## config.mk

```make
export PLATFORM = ihp-sg13g2
export DESIGN_NAME = regfile_write_arbiter_flat
export DESIGN_NICKNAME = d
export VERILOG_FILES = /design/src/rtl/regfile_write_arbiter_if.sv /design/src/rtl/regfile_write_arbiter.sv /design/src/flat_wrapper.sv
export SDC_FILE = /design/constraint.sdc
export NUM_CORES = 1
export LEC_CHECK = 0
export BUFFER_PORTS_ARGS = -buffer_cell sg13g2_buf_2
export CORE_ASPECT_RATIO = 0.7
export CORE_MARGIN = 24
export CORE_UTILIZATION = 35
export DETAILED_ROUTE_END_ITERATION = 16
export PLACE_DENSITY_LB_ADDON = 0.1
export SLEW_MARGIN = 20
export SYNTH_ARGS = -nofsm -noshare
export SYNTH_HDL_FRONTEND = slang
export SYNTH_SLANG_ARGS = --single-unit
export TNS_END_PERCENT = 5
```

## constraint.sdc

```tcl
create_clock -name clk -period 2.2 [get_ports clk]
set_input_delay 0.22 -clock clk [delete_from_list [all_inputs] [get_ports clk]]
set_output_delay 0.22 -clock clk [all_outputs]
set_load 0.01 [all_outputs]
```

## src/rtl/regfile_write_arbiter_if.sv

```systemverilog
// Write-back request/ack bundle plus register-file write strobe for regfile_write_arbiter.
// master = requester/register-file side, slave = arbiter side.
interface regfile_write_arbiter_if #(
    parameter int DATA_W = 32,
    parameter int IDX_W  = 5
);
    logic              req0_valid;
    logic [IDX_W-1:0]  req0_index;
    logic [DATA_W-1:0] req0_data;
    logic              req0_ack;
    logic              req1_valid;
    logic [IDX_W-1:0]  req1_index;
    logic [DATA_W-1:0] req1_data;
    logic              req1_ack;
    logic              rf_we;
    logic [IDX_W-1:0]  rf_index;
    logic [DATA_W-1:0] rf_data;
    logic              busy;

    modport master (
        output req0_valid, req0_index, req0_data,
        output req1_valid, req1_index, req1_data,
        input  req0_ack, req1_ack, rf_we, rf_index, rf_data, busy
    );

    modport slave (
        input  req0_valid, req0_index, req0_data,
        input  req1_valid, req1_index, req1_data,
        output req0_ack, req1_ack, rf_we, rf_index, rf_data, busy
    );
endinterface

```

## src/rtl/regfile_write_arbiter.sv

```systemverilog
// Purpose: arbitrates two write-back requesters onto one regfile write port; REGFILE_ARB_ROUND_ROBIN_EN selects round-robin ties (else req0 wins).
// Latency: valid sampled at edge n -> rf_we/ack high in cycle n+1; grants at most every 3 cycles.
// Backpressure: requester holds valid until ack; arbiter stays in RELEASE until the winner drops valid.
module regfile_write_arbiter #(
    parameter int DATA_W = 32,
    parameter int IDX_W  = 5
) (
    input logic                    clk,
    input logic                    reset,
    regfile_write_arbiter_if.slave bus
);
    typedef enum logic [1:0] {IDLE, WRITE, RELEASE} state_t;

    typedef struct packed {
        logic [IDX_W-1:0]  index;
        logic [DATA_W-1:0] data;
    } wr_t;

    state_t state_q, state_d;
    logic   winner_q, winner_d;
    wr_t    wr_q, wr_d;
    logic   we_q, we_d;
    logic   ack0_q, ack0_d;
    logic   ack1_q, ack1_d;
    logic   busy_q, busy_d;
    logic   tie_pick;
    logic   pick;
    wr_t    req0_wr, req1_wr, sel_wr;

`ifdef REGFILE_ARB_ROUND_ROBIN_EN
    logic rr_last_q, rr_last_d;
    assign tie_pick = ~rr_last_q;
`else
    assign tie_pick = 1'b0;
`endif

    assign req0_wr = {bus.req0_index, bus.req0_data};
    assign req1_wr = {bus.req1_index, bus.req1_data};

    always_comb begin
        pick = 1'b0;
        if (bus.req0_valid && bus.req1_valid) begin
            pick = tie_pick;
        end else if (bus.req1_valid) begin
            pick = 1'b1;
        end
    end

    assign sel_wr = pick ? req1_wr : req0_wr;

    always_comb begin
        state_d  = state_q;
        winner_d = winner_q;
        wr_d     = wr_q;
        we_d     = 1'b0;
        ack0_d   = 1'b0;
        ack1_d   = 1'b0;
`ifdef REGFILE_ARB_ROUND_ROBIN_EN
        rr_last_d = rr_last_q;
`endif
        case (state_q)
            IDLE: begin
                if (bus.req0_valid || bus.req1_valid) begin
                    winner_d = pick;
                    wr_d     = sel_wr;
                    // $zero is never written, but the requester still gets its ack
                    we_d     = (sel_wr.index != '0);
                    ack0_d   = ~pick;
                    ack1_d   = pick;
                    state_d  = WRITE;
`ifdef REGFILE_ARB_ROUND_ROBIN_EN
                    if (bus.req0_valid && bus.req1_valid) begin
                        rr_last_d = pick;
                    end
`endif
                end
            end
            WRITE: begin
                state_d = RELEASE;
            end
            RELEASE: begin
                if (!(winner_q ? bus.req1_valid : bus.req0_valid)) begin
                    state_d = IDLE;
                end
            end
            default: begin
                state_d = IDLE;
            end
        endcase
        busy_d = (state_d != IDLE);
    end

    always_ff @(posedge clk) begin
        if (!reset) begin
            state_q  <= IDLE;
            winner_q <= 1'b0;
            wr_q     <= '0;
            we_q     <= 1'b0;
            ack0_q   <= 1'b0;
            ack1_q   <= 1'b0;
            busy_q   <= 1'b0;
`ifdef REGFILE_ARB_ROUND_ROBIN_EN
            rr_last_q <= 1'b1;
`endif
        end else begin
            state_q  <= state_d;
            winner_q <= winner_d;
            wr_q     <= wr_d;
            we_q     <= we_d;
            ack0_q   <= ack0_d;
            ack1_q   <= ack1_d;
            busy_q   <= busy_d;
`ifdef REGFILE_ARB_ROUND_ROBIN_EN
            rr_last_q <= rr_last_d;
`endif
        end
    end

    assign bus.rf_we    = we_q;
    assign bus.rf_index = wr_q.index;
    assign bus.rf_data  = wr_q.data;
    assign bus.req0_ack = ack0_q;
    assign bus.req1_ack = ack1_q;
    assign bus.busy     = busy_q;
endmodule

```

## src/flat_wrapper.sv

```systemverilog
// flat-port wrapper written by rule: the top's interface ports become plain ports
module regfile_write_arbiter_flat 
#(
    parameter int DATA_W = 32,
    parameter int IDX_W  = 5
)
  (clk, reset, bus_req0_valid, bus_req0_index, bus_req0_data, bus_req1_valid, bus_req1_index, bus_req1_data, bus_req0_ack, bus_req1_ack, bus_rf_we, bus_rf_index, bus_rf_data, bus_busy);
  regfile_write_arbiter_if #(.DATA_W(DATA_W), .IDX_W(IDX_W)) bus_i ();
  input logic clk;
  input logic reset;
  input wire logic [$bits(bus_i.req0_valid)-1:0] bus_req0_valid;
  input wire logic [$bits(bus_i.req0_index)-1:0] bus_req0_index;
  input wire logic [$bits(bus_i.req0_data)-1:0] bus_req0_data;
  input wire logic [$bits(bus_i.req1_valid)-1:0] bus_req1_valid;
  input wire logic [$bits(bus_i.req1_index)-1:0] bus_req1_index;
  input wire logic [$bits(bus_i.req1_data)-1:0] bus_req1_data;
  output wire logic [$bits(bus_i.req0_ack)-1:0] bus_req0_ack;
  output wire logic [$bits(bus_i.req1_ack)-1:0] bus_req1_ack;
  output wire logic [$bits(bus_i.rf_we)-1:0] bus_rf_we;
  output wire logic [$bits(bus_i.rf_index)-1:0] bus_rf_index;
  output wire logic [$bits(bus_i.rf_data)-1:0] bus_rf_data;
  output wire logic [$bits(bus_i.busy)-1:0] bus_busy;
  assign bus_i.req0_valid = bus_req0_valid;
  assign bus_i.req0_index = bus_req0_index;
  assign bus_i.req0_data = bus_req0_data;
  assign bus_i.req1_valid = bus_req1_valid;
  assign bus_i.req1_index = bus_req1_index;
  assign bus_i.req1_data = bus_req1_data;
  assign bus_req0_ack = bus_i.req0_ack;
  assign bus_req1_ack = bus_i.req1_ack;
  assign bus_rf_we = bus_i.rf_we;
  assign bus_rf_index = bus_i.rf_index;
  assign bus_rf_data = bus_i.rf_data;
  assign bus_busy = bus_i.busy;
  regfile_write_arbiter #(.DATA_W(DATA_W), .IDX_W(IDX_W)) u_core (.clk(clk), .reset(reset), .bus(bus_i));
endmodule
```

==> summary.md, run 1 <==
| Metric | Value |
|---|---|
| Combinational Power Share | 12.6% |
| Diode count | 0 |
| Pins over their fanout limit | 0 |
| Detailed placer's ending HPWL | 7.924 mm |
| First-pass GRT wire length | 13.70 mm |
| Sw Pwr | 0.3173 mW |
| Setup-failing EPs final | 0 |
| Slowest cell on crit path | nor4_2 |
| Worst Skew | 0.002641 ns |
| CTS Sinks | 44 |
| CP Launch Point | u_core.state_q[0]$_SDFF_PN0_ |
| Pwr per Cell Area | 345.2 mW/mm2 |
| Synthesized area | 0.003602 mm2 |
| Crit Path Max Fanout | 8 |
| Global-route usage over all layers | 5.636% |
| Gpl congestion | 0.5707 |
| Worst skew pair latency | 0.23 ns |
| Die width | 169.2 um |
| Cell Count, Final, Fillers Out | 372 |
| Outcome | completed |
| Overall power | 1.754 mW |
| Fraction of layout cells with a size suffix above 1 | 35.75% |
| Period utilization | 58.71% |
| Standard-cell rows | 21 |
| Pleak | 311.6 nW |
| Worst-path clk slew | 0.05 ns |
| Hold Violations, Final | 0 |
| Tmin final | 1.292 ns |
| Dpl cells | 359 |
| Die ar. | 0.02249 mm2 |
| Core area | 0.009602 mm2 |
| Clock group share of total power | 19.2% |
| Max stage delay on crit path | 0.35 ns |
| Vias per cell | 4.968 |
| GR Overflow Total | 0 |
| Top-area cell type share of the netlist area | 59.87% |
| R2R setup slack | 0.91 ns |
| Synth area leaders | dfrbpq_1 60%, a22oi_1 10%, o21ai_1 9.1%, inv_1 5.3%, mux2_1 2.0% |
| IO Pins | 119 |
| RR Startpoint | u_core.state_q[0]$_SDFF_PN0_ |
| Max-cap violations | 0 |
| Switching Share | 18.09% |
| Drt first-iter violations | 88 |
| Final net count | 448 |
| Flop pwr share | 68.2% |
| Internal power | 1.436 mW |
| Synth warn | 1 |
| N_taps | 0 |
| Antenna violations before repair | 0 |
| Slew @ Worst Pin | 0.3625 ns |
| Crit path to | u_core.bus.rf_data[31]$_SDFFE_PN0P_ |
| Initial core utilization | 37.51% |
| Design area | 0.005080 mm2 |
| Detail-routed net length per standard cell | 25.21 um |
| Post-CTS Setup Bufs | 0 |
| Fin util | 52.91% |
| Startpoint types | flop |
| Arr. time, crit path | 1.39 ns |
| Reg2Reg Depth | 5 |
| IO buf count | 118 |
| H-Tree Level Count | 3 |
| Count of cell types in the netlist | 25 |
| Critical Path RT | 2.30 ns |
| Area growth syn-to-layout | 41.06% |
| Seq cells post-synth | 44 |
| Cell Chain, Critical Path | nor4_2 > buf_2 > buf_1 > a22oi_1 > o21ai_1 |
| Final slew viol count | 0 |
| WS Path Type | reg -> reg |
| Syn avg cell area | 18.47 um2 |
| Vias in the first global route | 2024 |
| Num CTS Buffers | 9 |
| Largest area contributor in the netlist | dfrbpq_1 |
| Reg2reg end | u_core.bus.rf_data[31]$_SDFFE_PN0P_ |
| Slew HR | 85.54% |
| TNS Setup | 0 ns |
| # hold bufs at CTS | 0 |
| Post-CTS Resized | 0 |
| Hold Crit Class | in -> reg |
| RSZ-0062 raised after global routing | no |
| DRT Pass-1 Iters | 4 |
| Routed via count | 1848 |
| Crit path capture type | flop |
| Largest net degree at the start of global routing | 9 |
| Clk buf depth | 2 |
| DRT Wirelength | 9.377 mm |
| Drt drc | 0 |
| Fmax | 774.2 MHz |
| Die height | 132.9 um |
| DP Area | 0.004928 mm2 |
| Mapped Cells | 195 |
| Post-synthesis sequential area ratio | 59.87% |
| Max VDD drop | 4.342 mV |
| CTS tree | built |
| Clk root buf | buf_4 |
| Final ANT Viol Nets | 0 |
## cells by family after synthesis
group	count (synthesis)	share of synthesized area, %
AO/OA/AOI/OAI	77	21.74
buffers and inverters	48	10.28
flip-flops	44	59.87
multiplexers	4	2.016
other	1	0.2016
AND/OR/NAND/NOR	21	5.896
## registers in the layout, indices dropped and copies added, names as in the netlist
signal,count
u_core.bus.rf_we,1
u_core.winner_q,1
u_core.bus.rf_index,5
u_core.bus.busy,1
u_core.bus.req0_ack,1
u_core.bus.rf_data,32
u_core.state_q,2
u_core.bus.req1_ack,1
## power groups by stage
stage / sequential (mW) / combinational [mW] / clock (mW)
floorplan: 1.22 / 0.0941 / 0
global placement: 1.21 / 0.222 / 0
detailed placement: 1.21 / 0.223 / 0
CTS: 1.20 / 0.224 / 0.350
global route: 1.20 / 0.247 / 0.382
finish: 1.20 / 0.220 / 0.337
## worst min path at each step
| stage | cells after the start | slack (ns) | to | start |
|---|---|---|---|---|
| floorplan | 1 | 0.31 | u_core.state_q[1]$_SDFF_PN0_ | reset |
| global placement | 1 | 0.30 | u_core.bus.rf_index[1]$_SDFFE_PN0P_ | u_core.bus.rf_index[1]$_SDFFE_PN0P_ |
| detailed placement | 1 | 0.30 | u_core.bus.rf_index[3]$_SDFFE_PN0P_ | u_core.bus.rf_index[3]$_SDFFE_PN0P_ |
| CTS | 2 | 0.14 | u_core.state_q[1]$_SDFF_PN0_ | reset |
| global route | 3 | 0.13 | u_core.bus.rf_data[14]$_SDFFE_PN0P_ | bus_req1_data[14] |
| finish | 2 | 0.15 | u_core.state_q[1]$_SDFF_PN0_ | reset |
## layer usage
| layer | wire, um | share of wire, % | vias up | GRT usage [%] |
|---|---|---|---|---|
| Metal1 | - | - | 1015 | - |
| Metal2 | 4791 | 51 | 802 | 12.74 |
| Metal3 | 4455 | 48 | 28 | 10.07 |
| Metal4 | 117 | 1.2 | 3 | 0 |
| Metal5 | 12 | 0.13 | - | 0 |
## synthesized netlist by cell type (all sizes together)
cell type and count:
a21o 5, a22oi 34, nand2b 5, nand3 1, nor2b 2, a221oi 1, buf 12, nor4 2
nor2 1, and3 1, tiehi 1, o21ai 36, inv 36, a21oi 1, dfrbpq 44, and2 6
nor3 2, mux2 4, or2 1
## critical path, delay by kind of cell (launching register included)
| kind | cells | cell delay (ns) |
|---|---|---|
| DFF | 1 | 0.23 |
| AOI/OAI and AO/OA | 2 | 0.17 |
| buffers and inverters | 2 | 0.40 |
| and+or+nand+nor | 1 | 0.35 |
## placed cells by master, fill, tap and decap left out, types with 2 or more instances in the layout
cell	netlist	routed
buf_2	2	120
dfrbpq_1	44	44
tiehi	1	44
inv_1	35	39
o21ai_1	36	36
a22oi_1	34	34
buf_1	3	13
buf_4	4	9
and2_1	6	6
a21o_1	5	5
nand2b_1	5	5
mux2_1	4	4
nor3_1	2	2
## final cells by class
cell class	instances	area (um2)
Inverter	36	201.4
Tie cell	44	319.3
Fill cell	545	4521
Timing Repair Buffer	133	1183
Multi-Input combinational cell	102	1069
Clock buffer	9	130.6
Clock inverter	4	21.77
Sequential cell	44	2156
## through the flow
| step | hold WS [ns] | setup WS [ns] |
|---|---|---|
| 6_report | 0.1535 | 0.9084 |
| 5_1_grt | 0.1338 | 0.7576 |
| 4_1_cts | 0.1404 | 0.8817 |
| 3_5_place_dp | 0.3050 | 0.7871 |
| 3_3_place_gp | 0.2982 | 0.8177 |
| 2_1_floorplan | 0.3065 | 1.218 |
Power figures use the tool's default switching activity.
==> run 2: changes to the inputs <==
clock period = 1.1 ns   (was 2.2 ns; I/O delays follow)
==> summary.md, run 2 (synthesized netlist as in run 1, its figures left out) <==
| Metric | Value |
|---|---|
| Outcome | completed (unchanged) |
| N_taps | 0 (unchanged) |
| Cell Chain, Critical Path | nor4_2 > buf_2 > buf_8 > buf_2 > a22oi_1 > o21ai_1 (was nor4_2 > buf_2 > buf_1 > a22oi_1 > o21ai_1) |
| Die width | 169.2 um (unchanged) |
| Pwr per Cell Area | 677.5 mW/mm2 (was 345.2 mW/mm2) |
| Multi-input gate area | 0.001072 mm2 (was 0.001069 mm2) |
| # hold bufs at CTS | 0 (unchanged) |
| Final setup margin | 0.09207 ns (was 0.9084 ns) |
| Core area | 0.009602 mm2 (unchanged) |
| Slew HR | 93.62% (was 85.54%) |
| Metal3 wire length | 4.667 mm (was 4.455 mm) |
| Register area | 0.002156 mm2 (unchanged) |
| Final net count | 456 (was 448) |
| CTS Sinks | 44 (unchanged) |
| CP delay by family, top | buffers and inverters (unchanged) |
| Vias in the first global route | 2043 (was 2024) |
| Global-route usage over all layers | 5.679% (was 5.636%) |
| Dpl ws | 0.009851 ns (was 0.7871 ns) |
| Die height | 132.9 um (unchanged) |
| Setup-failing EPs final | 0 (unchanged) |
| IO buf count | 118 (unchanged) |
| Reg2Reg Depth | 6 (was 5) |
| Initial core utilization | 37.51% (unchanged) |
| Hold Crit Class | in -> reg (unchanged) |
| Final ANT Viol Nets | 0 (unchanged) |
| Max reg flops | 32 (unchanged) |
| RSZ-0062 raised after global routing | no (unchanged) |
| Most frequent cells in the layout | 129 x buf_2, 44 x dfrbpq_1, 44 x tiehi, 39 x inv_1, 36 x o21ai_1 (was 120 x buf_2, 44 x dfrbpq_1, 44 x tiehi, 39 x inv_1, 36 x o21ai_1) |
| DRT Wirelength | 9.511 mm (was 9.377 mm) |
| Worst Skew | 0.003267 ns (was 0.002641 ns) |
| Period utilization | 91.63% (was 58.71%) |
| Critical path depth | 6 (was 5) |
| Commonest non-fill, non-tap cell in the layout | buf_2 (unchanged) |
| Arr. time, crit path | 1.10 ns (was 1.39 ns) |
| Critical Path RT | 1.20 ns (was 2.30 ns) |
| Crit Path Max Fanout | 8 (unchanged) |
| Metal2 WL | 4.822 mm (was 4.791 mm) |
| CTS tree | built (unchanged) |
| Cell Count, Final, Fillers Out | 380 (was 372) |
| Design area | 0.005198 mm2 (was 0.005080 mm2) |
| Num CTS Buffers | 9 (unchanged) |
| Max VDD drop | 13.08 mV (was 4.342 mV) |
| Fin util | 54.14% (was 52.91%) |
| Crit path capture type | flop (unchanged) |
| Hold Violations, Final | 0 (unchanged) |
| Detail-routed net length per standard cell | 25.03 um (was 25.21 um) |
| DP Area | 0.005031 mm2 (was 0.004928 mm2) |
| Final slew viol count | 0 (unchanged) |
| WS Path Type | reg -> reg (unchanged) |
| Worst Hold Depth | 3 (was 2) |
| Metal4 Routed Length | 22 um (was 117 um) |
| Slew @ Worst Pin | 0.1600 ns (was 0.3625 ns) |
| Gpl congestion | 0.5711 (was 0.5707) |
| CP dominant cell by count | buf_2 |
| Routed via count | 1833 (was 1848) |
| IO Pins | 119 (unchanged) |
| Detailed placer's ending HPWL | 8.158 mm (was 7.924 mm) |
| Clk root buf | buf_4 (unchanged) |
| Drt first-iter violations | 46 (was 88) |
| Pins over their fanout limit | 0 (unchanged) |
| Tmin final | 1.008 ns (was 1.292 ns) |
| Diode count | 0 (unchanged) |
| Fill cells | 561 (was 545) |
| Die ar. | 0.02249 mm2 (unchanged) |
| Dpl cells | 366 (was 359) |
| Standard-cell rows | 21 (unchanged) |
| GR Overflow Total | 0 (unchanged) |
| Max stage delay on crit path | 0.23 ns (was 0.35 ns) |
| DRT Pass-1 Iters | 4 (unchanged) |
| Largest net degree at the start of global routing | 9 (unchanged) |
| Clk buf depth | 2 (unchanged) |
| First-pass GRT wire length | 13.75 mm (was 13.70 mm) |
| Max-cap violations | 0 (unchanged) |
| Worst-path clk slew | 0.05 ns (about the same) |
| Vias per cell | 4.824 (was 4.968) |
| Drt drc | 0 (unchanged) |
| Slowest cell on crit path | dfrbpq_1 (was nor4_2) |
| Startpoint types | flop (unchanged) |
| Fmax | 992.1 MHz (was 774.2 MHz) |
| Buf/Inv on CP | 3 (was 2) |
| Worst skew pair latency | 0.23 ns (about the same) |
| Fraction of layout cells with a size suffix above 1 | 38.42% (was 35.75%) |
| H-Tree Level Count | 3 (unchanged) |
| Pleak | 303.3 nW (was 311.6 nW) |
| TNS Setup | 0 ns (unchanged) |
| Area growth syn-to-layout | 44.33% (was 41.06%) |
| Antenna violations before repair | 0 (unchanged) |
## run 2: path summary, 6_finish.rpt
path,from,end,slack (ns)
min,bus_req1_data[12],u_core.bus.rf_data[12]$_SDFFE_PN0P_,0.05
min reg2reg,u_core.bus.rf_index[1]$_SDFFE_PN0P_,u_core.bus.rf_index[1]$_SDFFE_PN0P_,0.31
max,u_core.state_q[0]$_SDFF_PN0_,u_core.bus.rf_data[2]$_SDFFE_PN0P_,0.09
max reg2reg,u_core.state_q[0]$_SDFF_PN0_,u_core.bus.rf_data[2]$_SDFFE_PN0P_,0.09
## run 2: layer usage
layer   share of wire, %  GRT usage [%]
Metal2                51          12.34
Metal3                49          10.53
Metal4              0.23              0
Metal5                 0              0
## run 2: final cells by class
| type | instances | area share, % |
|---|---|---|
| clock inverter | 4 | 0.4188 |
| sequential | 44 | 41.47 |
| timing repair buffer | 141 | 24.96 |
| tie | 44 | 6.143 |
| multi-input combinational | 102 | 20.63 |
| inverter | 36 | 3.874 |
| clock buffer | 9 | 2.513 |
## run 2: where the power goes
group	internal, mW	switching (mW)
Clock	0.311	0.347
Combinational	0.238	0.231
Sequential	2.34	0.0504
## run 2: what timing repair did
action | 4_1_cts | 5_1_grt
resized for setup | 0 | 2
setup endpoints to repair | 0 | 8
setup buffers | 0 | 1
## run 2: through the flow
stage | power, mW | hold WS [ns]
final | 3.522 | 0.04864
after CTS | 3.560 | 0.03630
after global placement | 2.888 | 0.2860
after floorplan | 2.628 | 0.1965
after global routing | 3.688 | 0.02461
after detailed placement | 2.894 | 0.2835
## run 2: worst reg2reg max path, delay by kind of cell (launching register included)
family	cells	stage delay, ns
buffers and inverters	3	0.32
flip-flops	1	0.23
AND/OR/NAND/NOR	1	0.18
AO/OA/AOI/OAI	2	0.14
==> run 3: changes to the inputs <==
SLEW_MARGIN = not set   (was 20)
clock period = 1 ns   (was 1.1 ns; I/O delays follow)
==> summary.md, run 3 (synthesized netlist as in run 1, its figures left out) <==
| Metric | Value |
|---|---|
| Outcome | completed (unchanged) |
| Detail-routed net length per standard cell | 25.66 um (was 25.03 um) |
| Final ANT Viol Nets | 0 (unchanged) |
| Reg2reg end | u_core.bus.rf_data[5]$_SDFFE_PN0P_ (was u_core.bus.rf_data[2]$_SDFFE_PN0P_) |
| Max VDD drop | 10.38 mV (was 13.08 mV) |
| N_taps | 0 (unchanged) |
| Final slew viol count | 0 (unchanged) |
| Die height | 132.9 um (unchanged) |
| WHS Endpoint | u_core.bus.rf_data[7]$_SDFFE_PN0P_ (was u_core.bus.rf_data[12]$_SDFFE_PN0P_) |
| RR Startpoint | u_core.state_q[1]$_SDFF_PN0_ (was u_core.state_q[0]$_SDFF_PN0_) |
| Commonest non-fill, non-tap cell in the layout | buf_2 (unchanged) |
| GR Overflow Total | 0 (unchanged) |
| Setup-failing EPs final | 0 (unchanged) |
| First-pass GRT wire length | 14.02 mm (was 13.75 mm) |
| Hold_sp | bus_req1_data[7] (was bus_req1_data[12]) |
| Worst Skew | 0.005278 ns (was 0.003267 ns) |
| DRT Pass-1 Iters | 4 (unchanged) |
| Register area | 0.002157 mm2 (was 0.002156 mm2) |
| Crit path capture type | flop (unchanged) |
| Max-cap violations | 0 (unchanged) |
| Vias per cell | 4.911 (was 4.824) |
| Crit Path Max Fanout | 8 (unchanged) |
| Reg2Reg Depth | 5 (was 6) |
| Max reg flops | 32 (unchanged) |
| Standard-cell rows | 21 (unchanged) |
| Fraction of layout cells with a size suffix above 1 | 39.27% (was 38.42%) |
| Pins over their fanout limit | 0 (unchanged) |
| CTS tree | built (unchanged) |
| DRT Wirelength | 9.801 mm (was 9.511 mm) |
| CTS Sinks | 44 (unchanged) |
| Die ar. | 0.02249 mm2 (unchanged) |
| Global-route usage over all layers | 5.736% (was 5.679%) |
| Arr. time, crit path | 1.06 ns (was 1.10 ns) |
| Largest net degree at the start of global routing | 9 (unchanged) |
| Vias in the first global route | 2102 (was 2043) |
| Worst skew pair latency | 0.23 ns (about the same) |
| Multi-input gate area | 0.001078 mm2 (was 0.001072 mm2) |
| Pleak | 291.8 nW (was 303.3 nW) |
| Pwr per Cell Area | 735.8 mW/mm2 (was 677.5 mW/mm2) |
| R2R setup slack | 0.04 ns (was 0.09 ns) |
| Hold Violations, Final | 0 (unchanged) |
| Routed via count | 1876 (was 1833) |
| Worst-path clk slew | 0.05 ns (about the same) |
| Hold Crit Class | in -> reg (unchanged) |
| Cell Chain, Critical Path | nor4_2 > buf_2 > buf_8 > a22oi_1 > o21ai_1 (was nor4_2 > buf_2 > buf_8 > buf_2 > a22oi_1 > o21ai_1) |
| Max stage delay on crit path | 0.22 ns (was 0.23 ns) |
| Overall power | 3.909 mW (was 3.522 mW) |
| IO Pins | 119 (unchanged) |
| Worst Hold Depth | 3 (unchanged) |
| H-Tree Level Count | 3 (unchanged) |
| WS Path Type | reg -> reg (unchanged) |
| Tmin final | 0.9609 ns (was 1.008 ns) |
| Area growth syn-to-layout | 47.51% (was 44.33%) |
| Slowest cell on crit path | dfrbpq_2 (was dfrbpq_1) |
| Antenna violations before repair | 0 (unchanged) |
| Hold Worst Slack | 0.03824 ns (was 0.04864 ns) |
| Initial core utilization | 37.51% (unchanged) |
| Slew @ Worst Pin | 0.2009 ns (was 0.1600 ns) |
| Cell Count, Final, Fillers Out | 382 (was 380) |
| Fmax | 1041 MHz (was 992.1 MHz) |
| Gpl congestion | 0.5725 (was 0.5711) |
| Die width | 169.2 um (unchanged) |
| # hold bufs at CTS | 0 (unchanged) |
| Core area | 0.009602 mm2 (unchanged) |
| Fill cells | 578 (was 561) |
| Critical Path RT | 1.10 ns (was 1.20 ns) |
| Drt drc | 0 (unchanged) |
| Slew HR | 91.99% (was 93.62%) |
| RSZ-0062 raised after global routing | yes (was no) |
| Period utilization | 96.09% (was 91.63%) |
| Final net count | 458 (was 456) |
| Fin util | 55.33% (was 54.14%) |
| Drt first-iter violations | 73 (was 46) |
| Detailed placer's ending HPWL | 8.337 mm (was 8.158 mm) |
| Dpl cells | 367 (was 366) |
| Most frequent cells in the layout | 123 x buf_2, 44 x tiehi, 43 x dfrbpq_1, 39 x inv_1, 36 x o21ai_1 (was 129 x buf_2, 44 x dfrbpq_1, 44 x tiehi, 39 x inv_1, 36 x o21ai_1) |
| Clk buf depth | 2 (unchanged) |
| IO buf count | 118 (unchanged) |
| Diode count | 0 (unchanged) |
| Startpoint types | flop (unchanged) |
| Clk root buf | buf_4 (unchanged) |
| Num CTS Buffers | 9 (unchanged) |
-- run 3: how the worst max path moves through the flow --
stage,start,end,slack [ns],cells after the start
final,u_core.state_q[1]$_SDFF_PN0_,u_core.bus.rf_data[5]$_SDFFE_PN0P_,0.04,5
after CTS,u_core.state_q[1]$_SDFF_PN0_,u_core.bus.rf_data[6]$_SDFFE_PN0P_,0.003,6
after floorplan,u_core.state_q[0]$_SDFF_PN0_,u_core.bus.rf_data[0]$_SDFFE_PN0P_,0.05,4
after detailed placement,bus_req0_valid,u_core.bus.rf_data[5]$_SDFFE_PN0P_,-0.0005,7
after global routing,u_core.state_q[1]$_SDFF_PN0_,u_core.bus.rf_data[5]$_SDFFE_PN0P_,-0.03,5
after global placement,bus_req0_valid,u_core.bus.rf_data[23]$_SDFFE_PN0P_,0.02,7
-- run 3: final cells by class --
cell class	count	area share [%]
sequential	44	40.61
timing repair buffer	143	26.43
multi-input combinational	102	20.29
tie	44	6.011
inverter	36	3.791
clock buffer	9	2.459
clock inverter	4	0.4098
-- run 3: routing by layer --
layer,track usage [%],routed length (um),share of wire (%),up-vias
Metal5,0,0,0,-
Metal4,0,56,0.57,0
Metal3,10.16,4676,48,17
Metal2,13.08,5068,52,822
Metal1,-,-,-,1037
-- run 3: where the power goes --
| group | internal [mW] | total (mW) | switching (mW) |
|---|---|---|---|
| Combinational | 0.283 | 0.546 | 0.263 |
| Sequential | 2.58 | 2.63 | 0.0543 |
| Clock | 0.343 | 0.729 | 0.386 |
-- run 3: per-stage QoR --
stage	setup TNS, ns	worst slack [ns]	instance area, um2
floorplan	0	0.04985	3914
global placement	0	0.01864	5126
detailed placement	-0.0005358	-0.0005358	5126
CTS	0	0.002771	5278
global route	-0.06713	-0.02938	5313
finish	0	0.03914	5313
-- run 3: worst max-delay path, delay by kind of cell (launching register included) --
kind	cells	cell delay [ns]
compound gates	2	0.12
buf+inv	2	0.27
flops	1	0.22
simple gates	1	0.22
-- run 3: what timing repair did --
item	CTS	global route
setup buffers	0	2
resized for setup	0	6
setup endpoints to repair	0	30
